[config.mk]
export PLATFORM = asap7
export DESIGN_NAME = print_uart_tx_flat
export DESIGN_NICKNAME = d
export VERILOG_FILES = /design/src/rtl/print_uart_tx_if.sv /design/src/rtl/print_uart_tx.sv /design/src/flat_wrapper.sv
export SDC_FILE = /design/constraint.sdc
export NUM_CORES = 1
export LEC_CHECK = 0
export BUFFER_PORTS_ARGS = -buffer_cell BUFx2_ASAP7_75t_R
export CAP_MARGIN = 20
export CORE_ASPECT_RATIO = 0.9
export CORE_MARGIN = 1.5
export CORE_UTILIZATION = 40
export CORNER = TC
export CTS_CLUSTER_SIZE = 14
export DETAILED_ROUTE_END_ITERATION = 12
export HOLD_SLACK_MARGIN = 2.0
export SLEW_MARGIN = 20
export SYNTH_ARGS = -nofsm -noshare
export SYNTH_HDL_FRONTEND = slang
export SYNTH_SLANG_ARGS = --single-unit
[constraint.sdc]
# times in ps, capacitances in fF
create_clock -name CLK -period 460 [get_ports CLK]
set_clock_uncertainty 15 [all_clocks]
set_input_delay 46 -clock CLK [delete_from_list [all_inputs] [get_ports CLK]]
set_output_delay 46 -clock CLK [all_outputs]
set_load 2 [all_outputs]
[src/rtl/print_uart_tx_if.sv]
// rtl/print_uart_tx_if.sv - print-port and UART status bundle for print_uart_tx
interface print_uart_tx_if;
  logic [31:0] PRINT_VAL;
  logic        PRINT_EN;
  logic        TX;
  logic        BUSY;
  logic        FIFO_FULL;
  logic        OVERFLOW;

  // Core side: writes words, observes the line and status
  modport master (
    output PRINT_VAL, PRINT_EN,
    input  TX, BUSY, FIFO_FULL, OVERFLOW
  );

  // Transmitter side
  modport slave (
    input  PRINT_VAL, PRINT_EN,
    output TX, BUSY, FIFO_FULL, OVERFLOW
  );
endinterface

[src/rtl/print_uart_tx.sv]
// rtl/print_uart_tx.sv - word FIFO + 8N1 UART transmitter; PRINT_ASCII_HEX_EN selects hex text output
module print_uart_tx #(
  parameter int CLKS_PER_BIT = 868,
  parameter int FIFO_DEPTH   = 8
) (
  input  logic           CLK,
  input  logic           RESET_N,
  print_uart_tx_if.slave prt
);

  localparam int CNT_W = $clog2(CLKS_PER_BIT);
  localparam int PTR_W = $clog2(FIFO_DEPTH);
`ifdef PRINT_ASCII_HEX_EN
  localparam int NCHARS = 10;
`else
  localparam int NCHARS = 4;
`endif
  localparam logic [CNT_W-1:0] BIT_LAST  = CNT_W'(CLKS_PER_BIT - 1);
  localparam logic [3:0]       CHAR_LAST = 4'(NCHARS - 1);
  localparam logic [PTR_W:0]   FIFO_MAX  = (PTR_W+1)'(FIFO_DEPTH);

  typedef enum logic [1:0] {IDLE, START, DATA, STOP} state_e;

  // Character idx of a word: hex digits MS nibble first then CR LF, or raw bytes LS first
  function automatic logic [7:0] char_of(input logic [31:0] w, input logic [3:0] idx);
    logic [31:0] sh;
    logic [3:0]  nib;
`ifdef PRINT_ASCII_HEX_EN
    sh  = w << {idx, 2'b00};
    nib = sh[31:28];
    if (idx == 4'd8)       char_of = 8'h0D;
    else if (idx == 4'd9)  char_of = 8'h0A;
    else if (nib < 4'd10)  char_of = 8'h30 + {4'h0, nib};
    else                   char_of = 8'h37 + {4'h0, nib};
`else
    sh      = w >> {idx, 3'b000};
    nib     = 4'h0;
    char_of = sh[7:0] | {4'h0, nib};
`endif
  endfunction

  state_e           state_q, state_d;
  logic [CNT_W-1:0] bit_cnt_q, bit_cnt_d;
  logic [2:0]       bit_idx_q, bit_idx_d;
  logic [3:0]       char_idx_q, char_idx_d;
  logic [31:0]      word_q, word_d;
  logic [7:0]       shift_q, shift_d;
  logic             tx_q, tx_d;
  logic             overflow_q;
  logic [PTR_W-1:0] wr_ptr_q, wr_ptr_d, rd_ptr_q, rd_ptr_d;
  logic [PTR_W:0]   count_q, count_d;
  logic [31:0]      mem_q [FIFO_DEPTH];

  logic        fifo_full, fifo_empty, bit_end, pop, push, ovf_set;
  logic [31:0] head;
  logic [3:0]  nxt_char;

  assign fifo_full  = (count_q == FIFO_MAX);
  assign fifo_empty = (count_q == '0);
  assign bit_end    = (bit_cnt_q == BIT_LAST);
  assign head       = mem_q[rd_ptr_q];
  assign nxt_char   = char_idx_q + 4'd1;

  // Next-state: frame sequencing, FIFO pop/push arbitration and overflow detection
  always_comb begin
    state_d    = state_q;
    bit_cnt_d  = bit_cnt_q;
    bit_idx_d  = bit_idx_q;
    char_idx_d = char_idx_q;
    word_d     = word_q;
    shift_d    = shift_q;
    tx_d       = tx_q;
    pop        = 1'b0;

    if (state_q != IDLE) begin
      bit_cnt_d = bit_end ? '0 : bit_cnt_q + CNT_W'(1);
    end

    case (state_q)
      IDLE: begin
        bit_cnt_d = '0;
        if (!fifo_empty) begin
          pop        = 1'b1;
          word_d     = head;
          char_idx_d = '0;
          shift_d    = char_of(head, 4'd0);
          tx_d       = 1'b0;
          state_d    = START;
        end
      end
      START: begin
        if (bit_end) begin
          bit_idx_d = '0;
          tx_d      = shift_q[0];
          state_d   = DATA;
        end
      end
      DATA: begin
        if (bit_end) begin
          if (bit_idx_q == 3'd7) begin
            tx_d    = 1'b1;
            state_d = STOP;
          end else begin
            bit_idx_d = bit_idx_q + 3'd1;
            shift_d   = shift_q >> 1;
            tx_d      = shift_q[1];
          end
        end
      end
      STOP: begin
        if (bit_end) begin
          if (char_idx_q != CHAR_LAST) begin
            char_idx_d = nxt_char;
            shift_d    = char_of(word_q, nxt_char);
            tx_d       = 1'b0;
            state_d    = START;
          end else if (!fifo_empty) begin
            pop        = 1'b1;
            word_d     = head;
            char_idx_d = '0;
            shift_d    = char_of(head, 4'd0);
            tx_d       = 1'b0;
            state_d    = START;
          end else begin
            tx_d    = 1'b1;
            state_d = IDLE;
          end
        end
      end
      default: begin
        tx_d    = 1'b1;
        state_d = IDLE;
      end
    endcase

    // A full FIFO still accepts a write when the same edge frees a slot
    push     = prt.PRINT_EN && (!fifo_full || pop);
    ovf_set  = prt.PRINT_EN && fifo_full && !pop;
    wr_ptr_d = push ? wr_ptr_q + PTR_W'(1) : wr_ptr_q;
    rd_ptr_d = pop  ? rd_ptr_q + PTR_W'(1) : rd_ptr_q;
    case ({push, pop})
      2'b10:   count_d = count_q + (PTR_W+1)'(1);
      2'b01:   count_d = count_q - (PTR_W+1)'(1);
      default: count_d = count_q;
    endcase
  end

  // State register; reset abandons any frame in flight and empties the FIFO
  always_ff @(posedge CLK) begin
    if (!RESET_N) begin
      state_q    <= IDLE;
      bit_cnt_q  <= '0;
      bit_idx_q  <= '0;
      char_idx_q <= '0;
      word_q     <= '0;
      shift_q    <= '0;
      tx_q       <= 1'b1;
      overflow_q <= 1'b0;
      wr_ptr_q   <= '0;
      rd_ptr_q   <= '0;
      count_q    <= '0;
    end else begin
      state_q    <= state_d;
      bit_cnt_q  <= bit_cnt_d;
      bit_idx_q  <= bit_idx_d;
      char_idx_q <= char_idx_d;
      word_q     <= word_d;
      shift_q    <= shift_d;
      tx_q       <= tx_d;
      overflow_q <= overflow_q | ovf_set;
      wr_ptr_q   <= wr_ptr_d;
      rd_ptr_q   <= rd_ptr_d;
      count_q    <= count_d;
    end
  end

  // FIFO storage; writes are ignored while reset is held
  always_ff @(posedge CLK) begin
    if (RESET_N && push) begin
      mem_q[wr_ptr_q] <= prt.PRINT_VAL;
    end
  end

  assign prt.TX        = tx_q;
  assign prt.BUSY      = (state_q != IDLE) || !fifo_empty;
  assign prt.FIFO_FULL = fifo_full;
  assign prt.OVERFLOW  = overflow_q;

endmodule

[src/flat_wrapper.sv]
// flat-port wrapper written by rule: the top's interface ports become plain ports
module print_uart_tx_flat 
#(
  parameter int CLKS_PER_BIT = 868,
  parameter int FIFO_DEPTH   = 8
)
  (CLK, RESET_N, prt_PRINT_VAL, prt_PRINT_EN, prt_TX, prt_BUSY, prt_FIFO_FULL, prt_OVERFLOW);
  print_uart_tx_if prt_i ();
  input  logic CLK;
  input  logic RESET_N;
  input wire logic [$bits(prt_i.PRINT_VAL)-1:0] prt_PRINT_VAL;
  input wire logic [$bits(prt_i.PRINT_EN)-1:0] prt_PRINT_EN;
  output wire logic [$bits(prt_i.TX)-1:0] prt_TX;
  output wire logic [$bits(prt_i.BUSY)-1:0] prt_BUSY;
  output wire logic [$bits(prt_i.FIFO_FULL)-1:0] prt_FIFO_FULL;
  output wire logic [$bits(prt_i.OVERFLOW)-1:0] prt_OVERFLOW;
  assign prt_i.PRINT_VAL = prt_PRINT_VAL;
  assign prt_i.PRINT_EN = prt_PRINT_EN;
  assign prt_TX = prt_i.TX;
  assign prt_BUSY = prt_i.BUSY;
  assign prt_FIFO_FULL = prt_i.FIFO_FULL;
  assign prt_OVERFLOW = prt_i.OVERFLOW;
  print_uart_tx #(.CLKS_PER_BIT(CLKS_PER_BIT), .FIFO_DEPTH(FIFO_DEPTH)) u_core (.CLK(CLK), .RESET_N(RESET_N), .prt(prt_i));
endmodule
-- Word level (Yosys, flattened, before mapping)
Memories as Yosys holds them, arrays and structs flattened. A register that Yosys moved wholly into a read port is not among the register bits.
Index checks and enable logic that the tools add are counted.
- register bits: 71
- bits in writable memories: 256
- input bits: 35
- memories kept: 1
- memories (name ; words ; width ; read ports ; clocked after memory_dff ; write ports ; RTL line ; text):
    u_core.mem_q ; 8 ; 32 ; 1 ; 1 ; 1 ; print_uart_tx.sv:52 ; logic [31:0] mem_q [FIFO_DEPTH];
- add/sub/neg operators: 7
- equality and inequality tests: 16
- shifts and indexed selects: 1
- multiplexer cells: 44
- bitwise operators: 2
- reduce and logical (&&, ||, !) cells: 23
- operators by type and width (kind ; number):
    2-to-1 mux 32 bit ; 3
    case mux 32 bit (2 select lines) ; 1
    2-to-1 mux 8 bit ; 5
    >> shifter 32 x 7 -> 8 bit ; 1
    case mux 8 bit (3 select lines) ; 1
    case mux 4 bit (2 select lines) ; 2
    2-to-1 mux 3 bit ; 5
    2-to-1 mux 1 bit ; 13
    2-to-1 mux 2 bit ; 6
    2-to-1 mux 4 bit ; 3
    AND reduction 4 bit ; 3
    adder 10 x 1 -> 10 bit (second input constant) ; 1
    == test 10 bit (second input constant) ; 1
    2-to-1 mux 10 bit ; 1
    adder 3 x 1 -> 3 bit (second input constant) ; 3
    adder 4 x 1 -> 4 bit (second input constant) ; 2
    inequality test 2 x 1 -> 1 bit (second input constant) ; 4
    case mux 2 bit (4 select lines) ; 1
    nonzero test 2 bit ; 4
    == test 2 bit (second input constant) ; 3
    inequality test 2 bit (second input constant) ; 3
    case mux 3 bit (2 select lines) ; 1
    AND reduction 5 bit ; 1
    == test 2 x 1 -> 1 bit (second input constant) ; 2
    other kinds (17) ; 23

-- Depth between registers and ports, before layout
Gate-level depths: netlist of run 1.
- depth after elaboration: 10
- depth in mapped cells: 12

-- Least setup slack after synthesis of run 1
No wires, ideal clock.
- path type: flip-flop to flip-flop
- start point: register u_core.bit_cnt_q[0]
- end point: register u_core.count_q[2]
- library setup time: 19.5 ps
- data arrival time: 340.2 ps
- path slack: 85.3 ps
- stages on the path, launching flop included: 12
- buffers on the path: 1
- clock period less this slack: 374.7 ps
- path through: DFFHQNx1 NOR2x1 AND5x1 AO31x2 BUFx3 AND2x2 FAx1 INVx1 NAND2x1 AO21x1 AND4x1 AO21x1
- longest elaborated chain between the ends: 7
- elaborated cells between the ends (all ways): 9
- classes of those cells: eq/ne (3); mux (3); reduce/logical (3)
- RTL lines (element ; RTL line ; text):
    start, declared ; print_uart_tx.sv:43 ; logic [CNT_W-1:0] bit_cnt_q, bit_cnt_d;
    start signal, assigned ; print_uart_tx.sv:164 ; bit_cnt_q <= bit_cnt_d;
    == test 10 bit (*) ; print_uart_tx.sv:60 ; assign bit_end = (bit_cnt_q == BIT_LAST);
    2-to-1 mux 1 bit (*) ; print_uart_tx.sv:111 ; if (bit_end) begin
    case mux 1 bit (2 select lines) (*) ; print_uart_tx.sv:79 ; case (state_q)
    logical OR 1 bit ; print_uart_tx.sv:137 ; push = prt.PRINT_EN && (!fifo_full || pop);
    logical AND 1 bit ; print_uart_tx.sv:137 ;
    == test 2 x 1 -> 1 bit / == test 2 bit (equally long branches) ; print_uart_tx.sv:141 ; case ({push, pop})
    case mux 4 bit (2 select lines) / nonzero test 2 bit (equally long branches) ; -- ;
    end signal, assigned ; print_uart_tx.sv:173 ; count_q <= count_d;
    end, declared ; print_uart_tx.sv:51 ; logic [PTR_W:0] count_q, count_d;
Every way passes the cells marked *; elsewhere a longest branch is shown, timed or not.
A chain may end at the register's enable or synchronous reset.

-- Final worst setup path of run 1
- start point: register u_core.state_q[0]
- end point: memory u_core.mem_q[2][6]
- longest elaborated chain between the ends: 7
- elaborated cells between the ends (all ways): 8
- classes of those cells: eq/ne (1); mux (3); reduce/logical (4)
- RTL lines (element ; RTL line ; text):
    start, declared ; print_uart_tx.sv:42 ; state_e state_q, state_d;
    start signal, assigned ; print_uart_tx.sv:163 ; state_q <= state_d;
    == test 2 bit / zero test 2 bit (equally long branches) ; print_uart_tx.sv:79 ;
    case mux 1 bit (2 select lines) (*) ; print_uart_tx.sv:79 ;
    logical OR 1 bit (*) ; print_uart_tx.sv:137 ;
    logical AND 1 bit (*) ; print_uart_tx.sv:137 ;
    logical AND 1 bit (*) ; print_uart_tx.sv:179 ; if (RESET_N && push) begin
    2-to-1 mux 1 bit (*) ; print_uart_tx.sv:179 ;
    2-to-1 mux 1 bit (implied by the code) (*) ; print_uart_tx.sv:180 ; mem_q[wr_ptr_q] <= prt.PRINT_VAL;
    end, declared ; print_uart_tx.sv:52 ;
Marks and branches as above.

==> run summary, run 1 <==
Total Routing Usage GR - 7.51%
Antenna Cells - 0
Avg WL per Cell - 2.16 um
Main synth FF type - DFFHQNx1
Number of nets with antenna violations after routing - 0
Status - completed
Synth Instances - 1792
Sequential share of the synthesized area - 42.4%
Clock Latency Late Sink - 99 ps
Yosys top cell area share - 42.4%
Top Ports - 39
Row count - 83
WL M2 - 2070 um
Final Max Tran Viols - 0
Input/output buffers - 38
Reg clk slew, reported paths - 15 ps
Post-Syn Area per Cell - 0.127 um^2
RSZ-0062 raised after global routing - false
Core area - 563 um^2
First-pass DRT Iterations - 4
Ys Warns - 1
Die area - 720 um^2
PostCTS Resize Cnt - 0
Fin crit share - 90.9%
Syn Nets - 1828
Max-Cap Viols - 0
Initial Utilization - 40.4%
Arr. time, crit path - 495 ps
Routed vias - 15400
Max Fclk - 2390 MHz
Layout Nets - 1932
Finished Cell Area - 247 um^2
Pin count of the biggest net entering global routing - 81
Fill cell count - 2777
Synthesis-stage register bit count - 330
Critical path required time - 537 ps
DIE WIDTH - 28.1 um
Slew HR - 42.0%
Fraction of layout cells with a size suffix above 1 - 26.9%
VDD IR max - 5230 uV
Storage cell area - 96.3 um^2
Post-DP HPWL - 2820 um
CTS tree - built
Placed Area - 228 um^2
Area of the multi-input gates - 111 um^2
Asr flop ratio synth - 0%
M4 routed WL - 292 um
Ranking of synthesized cells by area - DFFHQNx1 42%, AO21x1 12%, NOR2x1 9.2%, OA211x2 8.2%, NAND2x1 8.0%
Die H - 25.6 um
Power per cell area - 12300 nW/um^2
GR Overflow Total - 0
Hold WC Path Type - in -> reg
WL final - 4570 um
Post-CTS setup repair buffer count - 0
Clock sink count - 330
Average via count per standard cell - 7.27
M3 WL - 2130 um
Hold_buf cts - 128
First-pass GRT wire length - 7190 um
Slew @ Worst Pin - 186 ps
Area grow syn2layout - 8.66%
Initial DRC Count - 374
Synth cell types - 39
CP endpoint kind - flop
Mapped Area - 227 um^2
# DRC - 0
Startpoint Class - flop
Cell taking the most area after synthesis - DFFHQNx1
Tmin final - 418 ps
Layout Utilization - 43.9%
CTS Buffer Depth - 3
Setup-failing EPs final - 0
Vias in the first global route - 14000
GP Congestion - 0.543
WS Path Type - reg -> reg
Post-route setup TNS - 0 ps
Critical path fanouts, max - 64
TritonCTS Buffers - 27
Static leakage - 218 nW
Htree depth - 1
CTS root buffer - BUFx8
Final hold violations - 0
area by class of cell:
class	count	area share [%]
clock inverters	1	0.0591
clock buffers	38	3.80
well taps	208	2.46
flip-flops and latches	330	39.0
inverters	171	3.05
multi-input cells	1159	44.8
repair buffers	207	6.83
path summary, 6_finish.rpt:
check                           slack, ps  cells after the start             endpoint           startpoint
worst max-delay path                   42                      8   u_core.mem_q[2][6]    u_core.state_q[0]
worst min-delay path                    4                      4   u_core.wr_ptr_q[1]              RESET_N
worst max register to register         42                      8   u_core.mem_q[2][6]    u_core.state_q[0]
worst min register to register         51                      2  u_core.mem_q[5][20]  u_core.mem_q[5][20]
where the power goes:
part | switching [mW] | internal (mW) | leakage [nW] | total, mW
clock | 0.313 | 0.423 | 14.6 | 0.736
sequential | 0.141 | 1.16 | 73.5 | 1.30
combinational | 0.460 | 0.546 | 129 | 1.01
cell usage after synthesis (4+ instances only):
library cell and number:
AND2x2 17, AND3x1 36, AND4x1 9, AO21x1 299, AO221x1 9, AO32x1 4
AO33x2 9, BUFx12f 5, BUFx2 89, BUFx3 6, BUFx4f 5, BUFx6f 27
DFFHQNx1 330, INVx1 168, NAND2x1 209, NOR2x1 239, OA211x2 160, OA21x2 49
OAI21x1 14, OR2x2 15, OR3x1 48, OR4x1 13
sequential cells by signal (all words and copies together), names as in the netlist, named ones only:
signal,count
u_core.mem_q,256
u_core.word_q,32
u_core.bit_cnt_q,10
u_core.shift_q,8
u_core.char_idx_q,4
u_core.count_q,4
u_core.bit_idx_q,3
u_core.rd_ptr_q,3
u_core.wr_ptr_q,3
u_core.state_q,2
u_core.prt.OVERFLOW,1
u_core.prt.TX,1
per-layer routing:
layer | GRT usage (%) | part of all wire, % | vias up
M4 | 1.28 | 6.4 | 64
M3 | 14.9 | 46 | 577
M6 | 0 | 0 | 0
M1 | - | - | 6211
M2 | 19.2 | 45 | 8510
M5 | 1.01 | 1.8 | 0
M7 | 0 | 0 | -
stage by stage:
| stage | setup WS [ps] | instances | hold WS [ps] | power (mW) |
|---|---|---|---|---|
| after floorplan | 85.3 | 1792 | 39.2 | 2.18 |
| after global placement | 73.5 | 1944 | 50.5 | 2.30 |
| after detailed placement | 69.3 | 1944 | 50.3 | 2.30 |
| after CTS | 54.6 | 2111 | 2.11 | 3.06 |
| after global routing | 30.7 | 2114 | 4.57 | 3.15 |
| final | 42.0 | 2114 | 3.76 | 3.04 |
worst max-delay path: stages, from the launching register on:
cell and delay [ps]:
DFFHQNx1 72, NOR2x2 37, AND5x1 52, AO31x2 43, OA211x2 38, BUFx6f 43, NOR2x1 26, AO21x1 27
BUFx2 20
placed cells by master (no fill, tap or decap), drive strengths merged, types with 4 or more instances in the layout:
cell / n
DFFHQN: 330
AO21: 299
BUF: 245
NOR2: 240
NAND2: 210
INV: 172
OA211: 160
OA21: 49
OR3: 48
AND3: 36
AND2: 17
OR2: 15
OAI21: 14
OR4: 13
AO221: 9
AND4: 9
AO33: 9
AO32: 4
cell families after synthesis:
kind of cell             Yosys count  synth area share (%)
AND/OR/NAND/NOR                  599                  23.5
XOR/XNOR                           6                 0.424
flip-flops                       330                  42.4
buffers and inverters            303                  8.96
AO/OA/AOI/OAI                    553                  24.7
adder cells (fa/ha/maj)            1                0.0898
Power figures use the tool's default switching activity.
==> inputs of run 2 (changes only) <==
--- a/config.mk
+++ b/config.mk
@@ -5,6 +5,7 @@
 export SDC_FILE = /design/constraint.sdc
 export NUM_CORES = 1
 export LEC_CHECK = 0
+export ABC_AREA = 1
 export BUFFER_PORTS_ARGS = -buffer_cell BUFx2_ASAP7_75t_R
 export CAP_MARGIN = 20
 export CORE_ASPECT_RATIO = 0.9
==> run 2 against run 1 <==
  * Cell count grew 0.38%
  * Design area is 4.1% higher
  * Critical path depth up 2
  * Non-clock buffer count rose by 8
  * First-iteration DRC count is 30% lower
  * Die area increased by 2.9%
  * Power increased by 13%
  * Hold slack improved by 6.1 ps
  * Worst setup slack got worse by 2.0 ps
  * Critical path type unchanged
==> run summary, run 2 <==
Status - completed (unchanged)
Max reg flops - 256 (unchanged)
Sequential share of the synthesized area - 41.0% (was 42.4%)
Critical path launch point - u_core.bit_cnt_q[0] (was u_core.state_q[0])
Critical path fanouts, max - 38 (was 64)
P_int - 2.27 mW (was 2.13 mW)
Area of the multi-input gates - 119 um^2 (was 111 um^2)
Gate power share - 38.5% (was 33.1%)
Biggest registers after layout - u_core.mem_q x256, u_core.word_q x32, u_core.bit_cnt_q x10 (unchanged)
Clock network power share - 20.9% (was 24.2%)
Total Routing Usage GR - 8.34% (was 7.51%)
Post-synthesis simple-gate area fraction - 10.1% (was 23.5%)
Avg WL per Cell - 2.45 um (was 2.16 um)
Die area - 741 um^2 (was 720 um^2)
Synth cell types - 34 (was 39)
Final Max Tran Viols - 0 (unchanged)
Core area - 578 um^2 (was 563 um^2)
Pin count of the biggest net entering global routing - 70 (was 81)
Static leakage - 226 nW (was 218 nW)
CTS tree - built (unchanged)
Post-route setup TNS - 0 ps (unchanged)
Synth cell count leaders - 350 x OAI21x1, 330 x DFFHQNx1, 278 x AO21x1 (was 330 x DFFHQNx1, 299 x AO21x1, 239 x NOR2x1)
CP most frequent cell - NAND3x1
Ranking of synthesized cells by area - DFFHQNx1 41%, OAI21x1 17%, AO21x1 10%, NAND2x1 5.5%, OA21x2 4.0% (was DFFHQNx1 42%, AO21x1 12%, NOR2x1 9.2%, OA211x2 8.2%, NAND2x1 8.0%)
Fin crit share - 91.3% (was 90.9%)
WS Path Type - reg -> reg (unchanged)
Row count - 84 (was 83)
Min-Delay Path Depth - 5 (was 4)
CTS Buffer Depth - 3 (unchanged)
Hold WC Path Type - in -> reg (unchanged)
Max-Cap Viols - 0 (unchanged)
Yosys top cell area share - 41.0% (was 42.4%)
Switching power - 1.17 mW (was 915 uW)
Compound-Gate Fraction of Synth Area - 40.2% (was 24.7%)
GR Overflow Total - 0 (unchanged)
M4 routed WL - 360 um (was 292 um)
Xor and xnor area share after synthesis - 0.479% (was 0.424%)
Main synth FF type - DFFHQNx1 (unchanged)
Number of nets with antenna violations after routing - 0 (unchanged)
Commonest non-fill, non-tap cell in the layout - OAI21x1 (was DFFHQNx1)
VDD IR max - 4550 uV (was 5230 uV)
Top Ports - 39 (unchanged)
Input/output buffers - 38 (unchanged)
Layout Utilization - 44.5% (was 43.9%)
M3 WL - 2490 um (was 2130 um)
Final hold violations - 0 (unchanged)
Crit path largest cell delay - 66 ps (was 72 ps)
Clock sink count - 330 (unchanged)
Slew @ Worst Pin - 228 ps (was 186 ps)
Die H - 26.0 um (was 25.6 um)
Critical path required time - 525 ps (was 537 ps)
Slew HR - 28.8% (was 42.0%)
Pre-CTS setup slack - 59.1 ps (was 69.3 ps)
Area grow syn2layout - 9.55% (was 8.66%)
CP endpoint kind - flop (unchanged)
Routed vias - 16400 (was 15400)
Startpoint Class - flop (unchanged)
Post-DP HPWL - 3160 um (was 2820 um)
Clock Latency Late Sink - 99 ps (about the same)
Asr flop ratio synth - 0% (unchanged)
RSZ-0062 raised after global routing - false (unchanged)
Mapped Area - 235 um^2 (was 227 um^2)
Arr. time, crit path - 486 ps (was 495 ps)
Layout Nets - 1937 (was 1932)
Reg2reg end - u_core.mem_q[6][15] (was u_core.mem_q[2][6])
First-pass DRT Iterations - 4 (unchanged)
Ys Warns - 1 (unchanged)
# DRC - 0 (unchanged)
CTS root buffer - BUFx8 (unchanged)
Max Fclk - 2380 MHz (was 2390 MHz)
Cell Chain, Critical Path - NOR2x2 -> NAND3x1 -> OAI21x1 -> NAND3x1 -> AOI21x1 -> BUFx3 -> NAND3x1 -> BUFx3 -> OA21x2 -> BUFx2 (was NOR2x2 -> AND5x1 -> AO31x2 -> OA211x2 -> BUFx6f -> NOR2x1 -> AO21x1 -> BUFx2)
Most frequent cells in the layout - 350 x OAI21x1, 327 x DFFHQNx1, 278 x AO21x1, 189 x INVx1, 180 x BUFx2 (was 328 x DFFHQNx1, 299 x AO21x1, 239 x NOR2x1, 209 x NAND2x1, 179 x BUFx2)
Synth Instances - 1796 (was 1792)
WL M2 - 2250 um (was 2070 um)
Syn Nets - 1832 (was 1828)
Biggest register - u_core.mem_q (unchanged)
Reg2reg setup slack - 40 ps (was 42 ps)
Fraction of layout cells with a size suffix above 1 - 22.7% (was 26.9%)
Initial Utilization - 40.6% (was 40.4%)
WL final - 5200 um (was 4570 um)
Adder-Cell Fraction of Synth Area - 0.0870% (was 0.0898%)
Setup-failing EPs final - 0 (unchanged)
Antenna Cells - 0 (unchanged)
Placed Area - 238 um^2 (was 228 um^2)
TritonCTS Buffers - 27 (unchanged)
Synthesis-stage register bit count - 330 (unchanged)
RR Startpoint - u_core.bit_cnt_q[0] (was u_core.state_q[0])
Main combinational cell family by area after synthesis - compound AO/OA/AOI/OAI gates (unchanged)
Storage cell area - 96.3 um^2 (about the same)
Fill cell count - 2886 (was 2777)
Seq pwr share - 40.6% (was 42.7%)
Reg clk slew, reported paths - 15 ps (about the same)
Htree depth - 1 (unchanged)
Tmin final - 420 ps (was 418 ps)
Sw Share - 34.1% (was 30.1%)
Finished Cell Area - 257 um^2 (was 247 um^2)
Top-count cell post-synth - OAI21x1 (was DFFHQNx1)
Slowest cell on crit path - DFFHQNx1 (unchanged)
Average via count per standard cell - 7.71 (was 7.27)
Post-Syn Area per Cell - 0.131 um^2 (was 0.127 um^2)
Worst reg2reg path depth - 10 (was 8)
Cell taking the most area after synthesis - DFFHQNx1 (unchanged)
GP Congestion - 0.558 (was 0.543)
Setup ws final - 40.0 ps (was 42.0 ps)
First-pass GRT wire length - 8060 um (was 7190 um)
DIE WIDTH - 28.5 um (was 28.1 um)
Vias in the first global route - 14800 (was 14000)
Power per cell area - 13400 nW/um^2 (was 12300 nW/um^2)
Initial DRC Count - 262 (was 374)
Crit path to - u_core.mem_q[6][15] (was u_core.mem_q[2][6])
==> run 2: final cells by class <==
| type | count | share of cell area [%] |
|---|---|---|
| timing repair buffer | 215 | 6.82 |
| tap | 211 | 2.39 |
| sequential | 330 | 37.5 |
| clock buffer | 37 | 3.48 |
| multi-input combinational | 1133 | 46.4 |
| clock inverter | 2 | 0.0965 |
| inverter | 194 | 3.33 |
==> run 2: worst min-delay path by stage <==
stage	slack, ps	startpoint	to
2_1_floorplan	36	u_core.bit_idx_q[2]	u_core.bit_idx_q[2]
4_1_cts	5	prt_PRINT_VAL[21]	u_core.mem_q[4][21]
5_1_grt	6	prt_PRINT_VAL[21]	u_core.mem_q[4][21]
3_3_place_gp	37	u_core.bit_idx_q[2]	u_core.bit_idx_q[2]
6_report	10	prt_PRINT_VAL[20]	u_core.mem_q[6][20]
3_5_place_dp	38	u_core.word_q[4]	u_core.word_q[4]
==> run 2: metal layers <==
layer	up-vias	track usage, %	part of all wire, %
M1	6315	-	-
M2	9279	21.3	43
M3	701	16.7	48
M4	74	1.20	6.9
M5	0	1.10	1.9
M6	0	0	0
M7	-	0	0
==> run 2: critical path: cells and delay by family (launching register included) <==
kind,cells,cell delay [ps]
buffers and inverters,3,112
DFF,1,66
AOI/OAI and AO/OA,3,86
and+or+nand+nor,4,101
==> run 2: cells by family after synthesis <==
group / after synthesis
adder cells (fa/ha/maj): 1
AND/OR/NAND/NOR: 257
XOR/XNOR: 7
flip-flops: 330
buffers and inverters: 333
AO/OA/AOI/OAI: 868
==> run 2: what timing repair did <==
item                       4_1_cts  5_1_grt
hold buffers                   132        0
setup endpoints to repair        0        0
resized for setup                0        0
setup buffers                    0        0
hold endpoints to repair       270        0
==> run 2: per-stage QoR <==
step | hold slack (ps) | power, mW | cells
after detailed placement | 38.2 | 2.73 | 1949
final | 9.84 | 3.45 | 2122
after floorplan | 35.8 | 2.57 | 1796
after global placement | 37.2 | 2.71 | 1949
after CTS | 4.60 | 3.45 | 2120
after global routing | 6.31 | 3.56 | 2122
==> run 2: power groups by stage <==
stage	clock (mW)	sequential [mW]	combinational (mW)
6_report	0.722	1.40	1.33
3_3_place_gp	0	1.42	1.29
3_5_place_dp	0	1.43	1.30
2_1_floorplan	0	1.40	1.17
5_1_grt	0.754	1.41	1.40
4_1_cts	0.728	1.40	1.33
==> inputs of run 3 (changes only) <==
--- a/config.mk
+++ b/config.mk
@@ -14,6 +14,7 @@
 export CORNER = TC
 export CTS_CLUSTER_SIZE = 14
 export DETAILED_ROUTE_END_ITERATION = 12
+export GPL_TIMING_DRIVEN = 0
 export HOLD_SLACK_MARGIN = 2.0
 export SLEW_MARGIN = 20
 export SYNTH_ARGS = -nofsm -noshare
==> run 3 against run 2 <==
  * First-iteration DRC count grew 15%
  * Critical endpoint is now u_core.mem_q[4][0]
  * Die area is the same
  * Largest power group unchanged
  * Clock power decreased by 3.9%
  * Global-route usage up 1.1 points
  * Power up 0.86%
  * Design area is 0.83% higher
  * Worst setup slack worse by 23 ps
  * Non-clock buffer count is 60 higher
  * Sequential power is essentially flat
  * Via count up 3.3%
  * Register-to-register slack got worse by 23 ps
  * Cell count grew 2.4%
==> run summary, run 3 (synthesized netlist as in run 2, its figures left out) <==
Avg WL per Cell - 2.73 um (was 2.45 um)
Input/output buffers - 37 (was 38)
Number of nets with antenna violations after routing - 0 (unchanged)
Tmin final - 443 ps (was 420 ps)
GR Util M2 - 23.7% (was 21.3%)
Die H - 26.0 um (unchanged)
Placed Area - 243 um^2 (was 238 um^2)
Critical path fanouts, max - 10 (was 38)
First-pass GRT wire length - 8780 um (was 8060 um)
Max Fclk - 2260 MHz (was 2380 MHz)
Core area - 578 um^2 (unchanged)
Slowest cell on crit path - NAND3x1 (was DFFHQNx1)
GP Congestion - 0.596 (was 0.558)
Biggest registers after layout - u_core.mem_q x256, u_core.word_q x32, u_core.bit_cnt_q x10 (unchanged)
Startpoint Class - flop (unchanged)
Seq pwr share - 40.0% (was 40.6%)
Max reg flops - 256 (unchanged)
Commonest non-fill, non-tap cell in the layout - OAI21x1 (unchanged)
Clock sink count - 330 (unchanged)
CTS tree - built (unchanged)
Antenna Cells - 0 (unchanged)
Area grow syn2layout - 10.5% (was 9.55%)
Most frequent cells in the layout - 350 x OAI21x1, 330 x DFFHQNx1, 278 x AO21x1, 245 x BUFx2, 193 x INVx1 (was 350 x OAI21x1, 327 x DFFHQNx1, 278 x AO21x1, 189 x INVx1, 180 x BUFx2)
Status - completed (unchanged)
VDD IR max - 4010 uV (was 4550 uV)
Initial Utilization - 40.6% (unchanged)
Row count - 84 (unchanged)
CTS root buffer - BUFx8 (unchanged)
Worst reg2reg path depth - 9 (was 10)
WL final - 5930 um (was 5200 um)
Switching power - 1.22 mW (was 1.17 mW)
Vias in the first global route - 15200 (was 14800)
Max-Cap Viols - 0 (unchanged)
Final Max Tran Viols - 0 (unchanged)
Clock Latency Late Sink - 100 ps (was 99 ps)
CP Depth - 9 (was 10)
Post-DP HPWL - 4290 um (was 3160 um)
Final hold violations - 0 (unchanged)
Crit path largest cell delay - 81 ps (was 66 ps)
Reg clk slew, reported paths - 13 ps (was 15 ps)
Average via count per standard cell - 7.79 (was 7.71)
Clock network power share - 20.0% (was 20.9%)
WS Path Type - reg -> reg (unchanged)
Slew @ Worst Pin - 128 ps (was 228 ps)
GR Overflow Total - 0 (unchanged)
Static leakage - 226 nW (about the same)
Setup-failing EPs final - 0 (unchanged)
Initial DRC Count - 301 (was 262)
Sw Share - 35.1% (was 34.1%)
Arr. time, crit path - 512 ps (was 486 ps)
Htree depth - 1 (unchanged)
Power per cell area - 13400 nW/um^2 (about the same)
DIE WIDTH - 28.5 um (unchanged)
M4 Use GR - 1.85% (was 1.20%)
Crit path buffers/inverters - 2 (was 3)
Finished Cell Area - 259 um^2 (was 257 um^2)
TritonCTS Buffers - 27 (unchanged)
Gate power share - 40.0% (was 38.5%)
Routed vias - 16900 (was 16400)
Layer with the highest usage - M2 (unchanged)
Post-route setup TNS - 0 ps (unchanged)
Crit path max-delay family - simple AND/OR/NAND/NOR gates (was buffers and inverters)
Top Ports - 39 (unchanged)
M3 GRT Util - 18.6% (was 16.7%)
Cell Chain, Critical Path - NAND2x1 -> NOR2x2 -> AOI21x1 -> NAND3x1 -> AOI21x1 -> NAND3x1 -> BUFx3 -> OA21x2 -> BUFx2 (was NOR2x2 -> NAND3x1 -> OAI21x1 -> NAND3x1 -> AOI21x1 -> BUFx3 -> NAND3x1 -> BUFx3 -> OA21x2 -> BUFx2)
Biggest register - u_core.mem_q (unchanged)
Die area - 741 um^2 (unchanged)
Layout Utilization - 44.8% (was 44.5%)
Fraction of layout cells with a size suffix above 1 - 24.3% (was 22.7%)
Fin crit share - 96.2% (was 91.3%)
Pin count of the biggest net entering global routing - 15 (was 70)
Critical path required time - 530 ps (was 525 ps)
Hold WC Path Type - in -> reg (unchanged)
RSZ-0062 raised after global routing - false (unchanged)
Pre-CTS setup slack - 9.80 ps (was 59.1 ps)
Min-Delay Path Depth - 4 (was 5)
Setup ws final - 17.4 ps (was 40.0 ps)
Total Routing Usage GR - 9.42% (was 8.34%)
Tot Pwr - 3.48 mW (was 3.45 mW)
# DRC - 0 (unchanged)
CTS Buffer Depth - 3 (unchanged)
P_int - 2.26 mW (was 2.27 mW)
First-pass DRT Iterations - 4 (unchanged)
Layout Nets - 1997 (was 1937)
CP endpoint kind - flop (unchanged)
Slew HR - 60.1% (was 28.8%)
-- run 3: per-layer routing --
metal,vias to the layer above,wire (um)
M7,-,0
M6,0,0
M5,0,133
M4,95,512
M3,869,2790
M2,9521,2500
M1,6425,-
-- run 3: final timing paths --
check	from	end	slack [ps]
worst min register to register	u_core.bit_idx_q[2]	u_core.bit_idx_q[2]	38
worst min-delay path	RESET_N	u_core.count_q[3]	7
worst max-delay path	u_core.count_q[2]	u_core.mem_q[4][0]	17
worst max register to register	u_core.count_q[2]	u_core.mem_q[4][0]	17
-- run 3: worst reg2reg max path, delay by kind of cell (launching register included) --
| family | cells | stage delay [ps] |
|---|---|---|
| and+or+nand+nor | 4 | 176 |
| AOI/OAI and AO/OA | 3 | 101 |
| buffers and inverters | 2 | 71 |
| DFF | 1 | 66 |
-- run 3: power by group through the flow --
| stage | clock (mW) | combinational, mW | sequential [mW] |
|---|---|---|---|
| floorplan | 0 | 1.17 | 1.40 |
| global placement | 0 | 1.36 | 1.42 |
| detailed placement | 0 | 1.37 | 1.42 |
| CTS | 0.700 | 1.39 | 1.39 |
| global route | 0.724 | 1.46 | 1.40 |
| finish | 0.694 | 1.39 | 1.39 |
-- run 3: final cells by class --
cell class / count / area, um^2
multi-input cells: 1133 / 119
clock inverters: 2 / 0.248
clock buffers: 27 / 8.22
repair buffers: 136 / 9.91
fillers: 2937 / 319
inverters: 194 / 8.50
plain buffers: 139 / 10.6
well taps: 211 / 6.15
flip-flops and latches: 330 / 96.2
-- run 3: stage by stage --
step / hold slack, ps / std cells
floorplan: 35.8 / 1796
global placement: 37.3 / 2044
detailed placement: 38.3 / 2044
CTS: 3.53 / 2172
global route: 6.40 / 2172
finish: 7.11 / 2172
-- run 3: timing repair --
| action | CTS | global route |
|---|---|---|
| hold buffers | 99 | 0 |
| setup buffers | 0 | 0 |
| hold endpoints to repair | 260 | 0 |
| gates resized for setup | 0 | 1 |
| setup endpoints to repair | 0 | 84 |
